### config.mk
export PLATFORM = asap7
export DESIGN_NAME = loop_cnt_monitor
export DESIGN_NICKNAME = d
export VERILOG_FILES = /design/src/rtl/loop_cnt_monitor.sv
export SDC_FILE = /design/constraint.sdc
export NUM_CORES = 1
export LEC_CHECK = 0
export ABC_AREA = 1
export BUFFER_PORTS_ARGS = -buffer_cell BUFx2_ASAP7_75t_R
export CORE_AREA = 1.2 1.2 12 7.9
export CORNER = WC
export DETAILED_ROUTE_END_ITERATION = 6
export DIE_AREA = 0 0 13.2 9.1
export PLACE_DENSITY = 0.67
export SYNTH_ARGS = -nofsm -noshare
export SYNTH_HDL_FRONTEND = slang
export SYNTH_SLANG_ARGS = --single-unit
### constraint.sdc
# times in ps, capacitances in fF
create_clock -name clk -period 520 [get_ports clk]
set_clock_uncertainty 5 [all_clocks]
set_input_delay 52 -clock clk [delete_from_list [all_inputs] [get_ports clk]]
set_output_delay 52 -clock clk [all_outputs]
set_load 0.5 [all_outputs]
### src/rtl/loop_cnt_monitor.sv
`default_nettype none
// ============================================================================
// Module   : loop_cnt_monitor
// Purpose  : Consumer-side checker for a free-running 0..MAX_VAL loop counter.
//            Locks onto the wrap sequence and then counts laps (MAX_VAL->0
//            wraps) and sequence errors. All outputs are registered.
// Revision : 1.0 - initial release
// ============================================================================
module loop_cnt_monitor #(
    parameter int CNT_W    = 7,
    parameter int MAX_VAL  = 99,
    parameter int SYNC_LEN = 4,
    parameter int LAP_W    = 8,
    parameter int ERR_W    = 8
) (
    input  logic             clk,
    input  logic             rst_n,
    input  logic [CNT_W-1:0] cnt_in,
    input  logic             sample_en,
    input  logic             clr,
    output logic             locked,
    output logic             err_pulse,
    output logic             lap_pulse,
    output logic [ERR_W-1:0] err_cnt,
    output logic [LAP_W-1:0] lap_cnt
);

    localparam int               MATCH_W     = $clog2(SYNC_LEN + 1);
    localparam logic [CNT_W-1:0] C_MAX       = CNT_W'(MAX_VAL);
    localparam logic [MATCH_W-1:0] C_LAST_MATCH = MATCH_W'(SYNC_LEN - 1);

    typedef enum logic [1:0] {
        ST_IDLE  = 2'd0,
        ST_SYNC  = 2'd1,
        ST_TRACK = 2'd2
    } state_t;

    state_t             r_state;
    logic [CNT_W-1:0]   r_exp;
    logic [MATCH_W-1:0] r_match;

    logic               w_in_range;
    logic               w_hit;
    logic [CNT_W-1:0]   w_nxt;

    // Expected successor of the current sample; exp is always in range, so a
    // hit can only happen for an in-range sample.
    assign w_in_range = (cnt_in <= C_MAX);
    assign w_nxt      = (cnt_in == C_MAX) ? '0 : cnt_in + 1'b1;
    assign w_hit      = w_in_range && (cnt_in == r_exp);

    // Lock/track state machine with registered flags, pulses and counters.
    always_ff @(posedge clk or negedge rst_n) begin
        if (!rst_n) begin
            r_state   <= ST_IDLE;
            r_exp     <= '0;
            r_match   <= '0;
            locked    <= 1'b0;
            err_pulse <= 1'b0;
            lap_pulse <= 1'b0;
            err_cnt   <= '0;
            lap_cnt   <= '0;
        end else begin
            err_pulse <= 1'b0;
            lap_pulse <= 1'b0;
            if (clr) begin
                r_state <= ST_IDLE;
                r_exp   <= '0;
                r_match <= '0;
                locked  <= 1'b0;
                err_cnt <= '0;
                lap_cnt <= '0;
            end else if (sample_en) begin
                case (r_state)
                    ST_IDLE: begin
                        if (w_in_range) begin
                            r_exp   <= w_nxt;
                            r_match <= '0;
                            r_state <= ST_SYNC;
                        end
                    end
                    ST_SYNC: begin
                        if (w_hit) begin
                            r_exp <= w_nxt;
                            if (r_match == C_LAST_MATCH) begin
                                // The wrap sample that completes lock is not a lap.
                                r_match <= '0;
                                r_state <= ST_TRACK;
                                locked  <= 1'b1;
                            end else begin
                                r_match <= r_match + 1'b1;
                            end
                        end else if (w_in_range) begin
                            r_exp   <= w_nxt;
                            r_match <= '0;
                        end else begin
                            r_match <= '0;
                            r_state <= ST_IDLE;
                        end
                    end
                    ST_TRACK: begin
                        if (w_hit) begin
                            r_exp <= w_nxt;
                            // exp can only be 0 after a MAX_VAL sample.
                            if (cnt_in == '0) begin
                                lap_pulse <= 1'b1;
                                lap_cnt   <= lap_cnt + 1'b1;
                            end
                        end else begin
                            err_pulse <= 1'b1;
                            if (err_cnt != '1) begin
                                err_cnt <= err_cnt + 1'b1;
                            end
                            locked  <= 1'b0;
                            r_match <= '0;
                            if (w_in_range) begin
                                r_exp   <= w_nxt;
                                r_state <= ST_SYNC;
                            end else begin
                                r_state <= ST_IDLE;
                            end
                        end
                    end
                    default: begin
                        r_state <= ST_IDLE;
                        r_match <= '0;
                        locked  <= 1'b0;
                    end
                endcase
            end
        end
    end

endmodule
`default_nettype wire

==> results of run 1 <==
tightest hold or removal path, delay by kind of cell:
kind / cells / cell delay, ps
buffers and inverters: 1 / 30
AOI/OAI and AO/OA: 2 / 30
state kept, by name, summed over array words and instances, names as in the netlist:
signal / count
locked: 1
lap_cnt: 8
err_cnt: 8
r_match: 3
err_pulse: 1
r_state: 2
lap_pulse: 1
r_exp: 7
where the power goes:
group / switching [mW] / internal (mW) / leakage (nW)
registers: 0.00404 / 0.0401 / 59.9
logic: 0.0256 / 0.0164 / 313
clock network: 0.0199 / 0.0255 / 16.9
worst min-delay path by stage:
stage	cells after the start	start	slack, ps	end
after floorplan	0	rst_n	19	err_cnt[0]$_DFFE_PN0P_
after global placement	1	r_exp[6]$_DFFE_PN0P_	82	r_exp[6]$_DFFE_PN0P_
after detailed placement	1	r_exp[5]$_DFFE_PN0P_	82	r_exp[5]$_DFFE_PN0P_
after CTS	3	cnt_in[6]	1	r_exp[6]$_DFFE_PN0P_
after global routing	3	cnt_in[6]	0.2	r_exp[6]$_DFFE_PN0P_
final	3	cnt_in[6]	3	r_exp[6]$_DFFE_PN0P_
layout by cell type (no fill, tap or decap), types with 4 or more instances in the layout:
cell type	instances
INVx1	44
NAND2x1	44
NOR2x1	31
DFFASRHQNx1	31
TIEHIx1	31
BUFx2	31
OAI21x1	17
XOR2x2	12
AOI21x1	10
AND2x2	9
AND3x1	8
AO21x1	7
OA21x2	6
INVx2	5
NAND2x2	5
AO32x1	5
BUFx4	5
NAND3x1	4
area by class of cell:
type | count | area, um2
clock buffers | 7 | 0.889
multi-input cells | 177 | 19.3
fillers | 391 | 30.3
flip-flops and latches | 31 | 11.8
inverters | 51 | 2.36
repair buffers | 31 | 2.26
clock inverters | 1 | 0.0729
tie cells | 31 | 1.36
well taps | 48 | 1.40
per-stage QoR:
| step | cells | hold WS (ps) |
|---|---|---|
| global placement | 369 | 81.8 |
| floorplan | 297 | 18.8 |
| CTS | 377 | 1.50 |
| global route | 377 | 0.177 |
| detailed placement | 369 | 82.1 |
| finish | 377 | 3.15 |
logic make-up (layout without fill, tap and decap cells):
| group | after synthesis | in the layout | synth area share [%] |
|---|---|---|---|
| buffers and inverters | 58 | 90 | 8.46 |
| DFF | 31 | 31 | 34.6 |
| AOI/OAI and AO/OA | 50 | 50 | 17.0 |
| other | 1 | 31 | 0.129 |
| and+or+nand+nor | 111 | 111 | 32.2 |
| xor gates and xnor gates | 16 | 16 | 7.60 |
layer usage:
| metal | wire, um | track usage [%] | vias up |
|---|---|---|---|
| M1 | - | - | 916 |
| M2 | 260 | 15.7 | 1222 |
| M3 | 245 | 11.1 | 93 |
| M4 | 47 | 2.10 | 20 |
| M5 | 16 | 1.81 | 0 |
| M6 | 0 | 0 | 0 |
| M7 | 0 | 0 | - |
==> impl_metrics.toml, run 1 <==
[setup_path]
rr_worst_depth = 8
cp_num_buf_inv = 1
crit_type = "reg2reg"
cp-endpoint = "err_cnt[5]$_DFFE_PN0P_"
path_depth = 8
crit_family = "simple AND/OR/NAND/NOR gates"
r2r_end = "err_cnt[5]$_DFFE_PN0P_"
crit_arrival_ps = 493
worstPathRequired_ps = 565
critPathMaxFanout = 7
cp-start-kind = "flop"
max_stage_delay_ps = 117
cp-startpoint = "err_cnt[0]$_DFFE_PN0P_"
crit_chain = "INVx3, AND3x2, NAND2x2, NOR2x2, NAND3x1, AOI21x1, NAND2x1, NAND2x1"
endpoint_kind = "flop"
rrSetupSlack_ps = 72
slowest_stage = "DFFASRHQNx1"
crit_top_cell = "NAND2x1"
worstReg2RegStart = "err_cnt[0]$_DFFE_PN0P_"

[clock_network]
holdBufCountCts = 0
postCtsSetupBuffers = 0
cts_max_path_buffers = 2
htreeDepth = 2
cts_resized = 0
cts_sinks = 31
path_clk_slew_ps = 32
root_buffer = "BUFx4"
tritoncts = "built"
clkLatencyLatePin_ps = 79
cts_buffers = 5

[global_route]
track_usage_pct = 6.31
gr-total-overflow = 0
grt_pass1_vias = 2106
grt_pass1_wl_um = 974
grt_start_max_net_pins = 32

[logic_synthesis]
synth_flop_cell = "DFFASRHQNx1"
yosysWarnings = 1
yosys-top-cells-area = "DFFASRHQNx1 35%, NAND2x1 11%, NOR2x1 8.0%"
synth-seq-cells = 31
yosysSeqAreaShare_pct = 34.6
synthCells = 267
netlist.area_leader.share_pct = 34.6
synthesis.area_um2 = 33.9
yosys.cell_types.count = 28
async_flop_share_pct = 100
yosys-top-cells-count = "44 x INVx1, 44 x NAND2x1, 31 x DFFASRHQNx1, 31 x NOR2x1, 17 x OAI21x1"
yosys.area.top_type = "DFFASRHQNx1"
syn_area_per_cell_um2 = 0.127

[floorplan]
die_h_um = 9.10
initial_core_util_pct = 48.7
dieArea_um2 = 120
num_io_pins = 30
core_area_um2 = 69.6
fp-row-count = 24
dieWidth_um = 13.2

[routing]
drtIter0Drc = 21
vias_per_cell = 5.97
wl_um = 570
ant_nets = 0
drc_errors = 0
num_vias = 2251
dr.pass1.iters = 2
wl_per_cell_um = 1.51

[timing]
drv_slew = 0
max-slew-margin-rel_pct = 32.9
rsz0062_at_grt = "no"
period_needed_ps = 448
finalSetupTns_ps = 0
worstMarginPinSlew_ps = 215
setup_ws_ps = 72.1
fmax_mhz = 2230
period_share_pct = 86.1
setup_viol = 0
hold_violations = 0

[finish]
num_antenna_cells = 0
final_area_um2 = 39.4
syn2layout_area_growth_pct = 16.0
final_core_utilization_pct = 56.5
drive_gt1_share_pct = 26.1
nets = 339

[placement]
place_hpwl_um = 452
gp_congestion = 0.538
placed_area_um2 = 38.4
port_buffers = 29
dp_slack_ps = 74.9

[pwr]
total_power_uw = 132
ir_drop_v = 0.00114
leakagePower_nw = 389
p_per_area_mw_per_mm2 = 3350

[hold_path]
hp-class = "in2reg"

[run_status]
status = "completed"

[run]
maxCapViolCount = 0
No activity file was read; power rests on OpenSTA's default activity.
==> run 2, diff against run 1 <==
--- a/config.mk
+++ b/config.mk
@@ -9,6 +9,7 @@
 export BUFFER_PORTS_ARGS = -buffer_cell BUFx2_ASAP7_75t_R
 export CORE_AREA = 1.2 1.2 12 7.9
 export CORNER = WC
+export CTS_BUF_LIST = BUFx4_ASAP7_75t_R
 export DETAILED_ROUTE_END_ITERATION = 6
 export DIE_AREA = 0 0 13.2 9.1
 export PLACE_DENSITY = 0.67
==> run 2 against run 1 <==
  * Highest routed layer unchanged
  * Register-to-register slack barely moved
  * Largest power group is now registers
  * Largest cell class unchanged
  * Sequential power barely moved
  * Core utilization fell by 0.38 points
  * Sequential share of layout area grew 0.20 points
  * Critical path type unchanged
  * Total power fell by 7.9%
==> impl_metrics.toml, run 2 (synthesis gave the netlist of run 1 again) <==
[setup_path]
path_depth = 8
max_stage_delay_ps = 117
rrSetupSlack_ps = 72
endpoint_kind = "flop"
slowest_stage = "DFFASRHQNx1"
critPathMaxFanout = 7
cp_num_buf_inv = 1
cp-start-kind = "flop"
rr_worst_depth = 8
crit_chain = "INVx3, AND3x2, NAND2x2, NOR2x2, NAND3x1, AOI21x1, NAND2x1, NAND2x1"
crit_top_cell = "NAND2x1"
crit_family = "simple AND/OR/NAND/NOR gates"
crit_arrival_ps = 492
worstPathRequired_ps = 565
worstReg2RegStart = "err_cnt[0]$_DFFE_PN0P_"
crit_type = "reg2reg"
r2r_end = "err_cnt[5]$_DFFE_PN0P_"

[clock_network]
path_clk_slew_ps = 32
htreeDepth = 2
holdBufCountCts = 0
postCtsSetupBuffers = 0
cts_buffers = 5
cts_max_path_buffers = 2
cts_resized = 0
root_buffer = "BUFx4"
clkLatencyLatePin_ps = 79
tritoncts = "built"
cts_sinks = 31

[global_route]
gr-total-overflow = 0
grt_start_max_net_pins = 32
track_usage_pct = 6.28
grt_pass1_wl_um = 969
grt_pass1_vias = 2098

[floorplan]
fp-row-count = 24
core_area_um2 = 69.6
initial_core_util_pct = 48.7
dieArea_um2 = 120
dieWidth_um = 13.2
num_io_pins = 30
die_h_um = 9.10

[finish]
n_fill_cell = 393
regArea_um2 = 11.8
largest_registers = "err_cnt (8), lap_cnt (8), r_exp (7)"
nets = 339
drive_gt1_share_pct = 26.1
multi_input_area_um2 = 19.3
syn2layout_area_growth_pct = 15.2
num_antenna_cells = 0
layout_common_cells = "44 x INVx1, 44 x NAND2x1"

[timing]
hold_violations = 0
fmax_mhz = 2230
max-slew-margin-rel_pct = 33.0
setup_viol = 0
period_share_pct = 86.1
finalSetupTns_ps = 0
drv_slew = 0
worstMarginPinSlew_ps = 214
period_needed_ps = 448
rsz0062_at_grt = "no"
hold_ws_ps = 2.95

[run_status]
status = "completed"

[pwr]
p_per_area_mw_per_mm2 = 3110
ir_drop_v = 0.00142
leakagePower_nw = 383

[routing]
dr.pass1.iters = 2
vias_per_cell = 5.97
wl_um = 566
drtIter0Drc = 17
drt-m2-wl_um = 258
dr_wl_m3_um = 242
ant_nets = 0
num_vias = 2249
drc_errors = 0
wl_per_cell_um = 1.50
route.m4.wl_um = 48

[hold_path]
hp-class = "in2reg"
hold_depth = 3
hp-start = "cnt_in[6]"
min_to = "r_exp[6]$_DFFE_PN0P_"

[placement]
gp_congestion = 0.538
place_hpwl_um = 452
port_buffers = 29

[run]
maxCapViolCount = 0
-- run 2: changes by cell type in the layout (fill, tap and decap cells not counted) --
cell    change
INVx2       +2
BUFx10      -1
BUFx8       -1
-- run 2: worst max-delay path by stage --
| stage | start | endpoint | slack (ps) |
|---|---|---|---|
| 5_1_grt | err_cnt[0]$_DFFE_PN0P_ | err_cnt[1]$_DFFE_PN0P_ | 52 |
| 4_1_cts | err_cnt[0]$_DFFE_PN0P_ | err_cnt[5]$_DFFE_PN0P_ | 74 |
| 2_1_floorplan | r_state[1]$_DFFE_PN0P_ | lap_cnt[3]$_DFFE_PN0P_ | 104 |
| 6_report | err_cnt[0]$_DFFE_PN0P_ | err_cnt[5]$_DFFE_PN0P_ | 72 |
| 3_3_place_gp | r_state[1]$_DFFE_PN0P_ | lap_cnt[3]$_DFFE_PN0P_ | 78 |
| 3_5_place_dp | r_state[1]$_DFFE_PN0P_ | lap_cnt[3]$_DFFE_PN0P_ | 75 |
-- run 2: metal layers --
layer | vias up | global-route usage [%] | part of all wire, %
M7 | - | 0 | 0
M6 | 0 | 0 | 0
M5 | 0 | 1.70 | 2.8
M4 | 22 | 2.20 | 8.5
M3 | 97 | 11.0 | 43
M2 | 1214 | 15.7 | 46
M1 | 916 | - | -
-- run 2: cell type report --
class | count | area share, %
clock inverter | 3 | 0.485
tie | 31 | 3.47
clock buffer | 5 | 1.30
inverter | 51 | 6.04
tap | 48 | 3.58
timing repair buffer | 31 | 5.78
multi-input combinational | 177 | 49.3
sequential | 31 | 30.1
-- run 2: per-stage QoR --
step                      util [%]  worst slack (ps)  cells  total power [mW]  area (um2)
final                         56.2              72.3    377             0.121        39.1
after global routing          56.2              51.8    377             0.127        39.1
after CTS                     56.2              73.9    377             0.123        39.1
after detailed placement      55.2              74.9    369            0.0876        38.4
after global placement        55.2              78.1    369            0.0874        38.4
after floorplan                  -               104    297            0.0804        35.3
-- run 2: report_power, final --
| group | internal, mW | leakage, nW | switching (mW) | total (mW) |
|---|---|---|---|---|
| logic | 0.0163 | 313 | 0.0256 | 0.0422 |
| clock network | 0.0150 | 10.7 | 0.0200 | 0.0350 |
| registers | 0.0401 | 59.9 | 0.00404 | 0.0442 |
| total | 0.0715 | 383 | 0.0496 | 0.121 |
-- run 2: worst register-to-register path, stage by stage (launching register included) --
cell and delay, ps:
DFFASRHQNx1 117, INVx3 35, AND3x2 58, NAND2x2 25, NOR2x2 29, NAND3x1 26
AOI21x1 67, NAND2x1 31, NAND2x1 26
==> run 3, diff against run 2 <==
--- a/config.mk
+++ b/config.mk
@@ -13,6 +13,7 @@
 export DETAILED_ROUTE_END_ITERATION = 6
 export DIE_AREA = 0 0 13.2 9.1
 export PLACE_DENSITY = 0.67
+export RECOVER_POWER = 100
 export SYNTH_ARGS = -nofsm -noshare
 export SYNTH_HDL_FRONTEND = slang
 export SYNTH_SLANG_ARGS = --single-unit
==> run 3 against run 2 <==
  * Clock-buffer cell count did not move
  * First-iteration DRC count rose by 29%
  * Flip-flop and latch count unchanged
  * Maximum frequency decreased by 5.8%
  * Die area unchanged
  * Final area shrank 0.86%
  * Combinational power shrank 2%
  * Critical path type unchanged
  * Largest power group unchanged
==> impl_metrics.toml, run 3 (synthesis gave the netlist of run 1 again) <==
[timing]
fmax_mhz = 2100
drv_slew = 0
setup_viol = 0
hold_violations = 0
period_needed_ps = 475
max-slew-margin-rel_pct = 33.3
period_share_pct = 91.4
rsz0062_at_grt = "no"
finalSetupTns_ps = 0
worstMarginPinSlew_ps = 213

[floorplan]
die_h_um = 9.10
fp-row-count = 24
core_area_um2 = 69.6
dieArea_um2 = 120
num_io_pins = 30
initial_core_util_pct = 48.7
dieWidth_um = 13.2

[pwr]
power.switching_uw = 48.6
p_seq_share_pct = 36.6
leakagePower_nw = 377
ir_drop_v = 0.00139
p_per_area_mw_per_mm2 = 3100
p_clk_share_pct = 29.1
internal_power_uw = 71.1
sw_frac_of_total_pct = 40.5
combPwrFrac_pct = 34.4

[setup_path]
rr_worst_depth = 8
crit_top_cell = "NAND2x1"
worstPathRequired_ps = 564
max_stage_delay_ps = 108
rrSetupSlack_ps = 45
worstReg2RegStart = "err_cnt[0]$_DFFE_PN0P_"
cp-startpoint = "err_cnt[0]$_DFFE_PN0P_"
crit_type = "reg2reg"
crit_arrival_ps = 520
r2r_end = "err_cnt[5]$_DFFE_PN0P_"
slowest_stage = "DFFASRHQNx1"
cp-start-kind = "flop"
critPathMaxFanout = 7
cp-endpoint = "err_cnt[5]$_DFFE_PN0P_"
crit_chain = "INVx1, AND3x2, NAND2x2, NOR2x2, NAND3x1, AOI21x1, NAND2x1, NAND2x1"
endpoint_kind = "flop"

[routing]
dr.pass1.iters = 3
num_vias = 2251
drc_errors = 0
wl_um = 570
vias_per_cell = 5.97
drtIter0Drc = 22
wl_per_cell_um = 1.51
ant_nets = 0

[clock_network]
cts_resized = 0
tritoncts = "built"
postCtsSetupBuffers = 0
path_clk_slew_ps = 32
cts_max_path_buffers = 2
cts_buffers = 5
htreeDepth = 2
cts_sinks = 31
holdBufCountCts = 0
root_buffer = "BUFx4"
clkLatencyLatePin_ps = 79

[global_route]
grt_pass1_vias = 2098
gr-total-overflow = 0
grt_pass1_wl_um = 969
grt_start_max_net_pins = 32
track_usage_pct = 6.28

[finish]
syn2layout_area_growth_pct = 14.2
nets = 339
final_core_utilization_pct = 55.7
num_antenna_cells = 0
final_common_cell = "INVx1"
layout_common_cells = "48 x INVx1, 46 x NAND2x1"
n_fill_cell = 398
largest_registers = "err_cnt (8), lap_cnt (8), r_exp (7)"
stdcell_count = 377
drive_gt1_share_pct = 24.0
final_area_um2 = 38.8

[placement]
dp_cells = 369
place_hpwl_um = 452
gp_congestion = 0.538
placed_area_um2 = 38.4
port_buffers = 29

[run]
maxCapViolCount = 0

[run_status]
status = "completed"

[hold_path]
hp-class = "in2reg"
-- run 3: area by class of cell --
class | count | area, um2 | share of cell area (%)
Multi-Input combinational cell | 177 | 19.0 | 49.1
Sequential cell | 31 | 11.8 | 30.3
Inverter | 51 | 2.27 | 5.87
Timing Repair Buffer | 31 | 2.26 | 5.83
Tap cell | 48 | 1.40 | 3.61
Tie cell | 31 | 1.36 | 3.50
Clock buffer | 5 | 0.510 | 1.32
Clock inverter | 3 | 0.190 | 0.489
-- run 3: through the flow --
stage / hold WS, ps / power [mW] / worst slack, ps
floorplan: 18.8 / 0.0804 / 104
global placement: 81.8 / 0.0874 / 78.1
detailed placement: 82.1 / 0.0876 / 74.9
CTS: 1.70 / 0.123 / 73.9
global route: 0.195 / 0.126 / 28.0
finish: 3.16 / 0.120 / 44.6
-- run 3: power by group through the flow --
| stage | Combinational (mW) | Clock (mW) | Sequential (mW) |
|---|---|---|---|
| 6_report | 0.0413 | 0.0349 | 0.0439 |
| 5_1_grt | 0.0440 | 0.0378 | 0.0442 |
| 4_1_cts | 0.0425 | 0.0359 | 0.0442 |
| 3_5_place_dp | 0.0424 | 0 | 0.0452 |
| 3_3_place_gp | 0.0422 | 0 | 0.0452 |
| 2_1_floorplan | 0.0356 | 0 | 0.0448 |
-- run 3: how the worst min path moves through the flow --
stage / start / to / slack [ps] / cells after the start
finish: cnt_in[6] / r_exp[6]$_DFFE_PN0P_ / 3 / 3
global route: cnt_in[6] / r_exp[6]$_DFFE_PN0P_ / 0.2 / 3
CTS: cnt_in[6] / r_exp[6]$_DFFE_PN0P_ / 2 / 3
detailed placement: r_exp[5]$_DFFE_PN0P_ / r_exp[5]$_DFFE_PN0P_ / 82 / 1
global placement: r_exp[6]$_DFFE_PN0P_ / r_exp[6]$_DFFE_PN0P_ / 82 / 1
floorplan: rst_n / err_cnt[0]$_DFFE_PN0P_ / 19 / 0
-- run 3: per-layer routing --
layer	GRT usage, %	wire length, um	vias to the layer above
M7	0	0	-
M6	0	0	0
M5	1.70	17	0
M4	2.20	48	23
M3	11.0	240	97
M2	15.7	264	1215
M1	-	-	916
-- run 3: worst max-delay path, delay by kind of cell (launching register included) --
kind | cells | cell delay [ps]
and+or+nand+nor | 6 | 204
AOI/OAI and AO/OA | 1 | 68
DFF | 1 | 108
buffers and inverters | 1 | 58
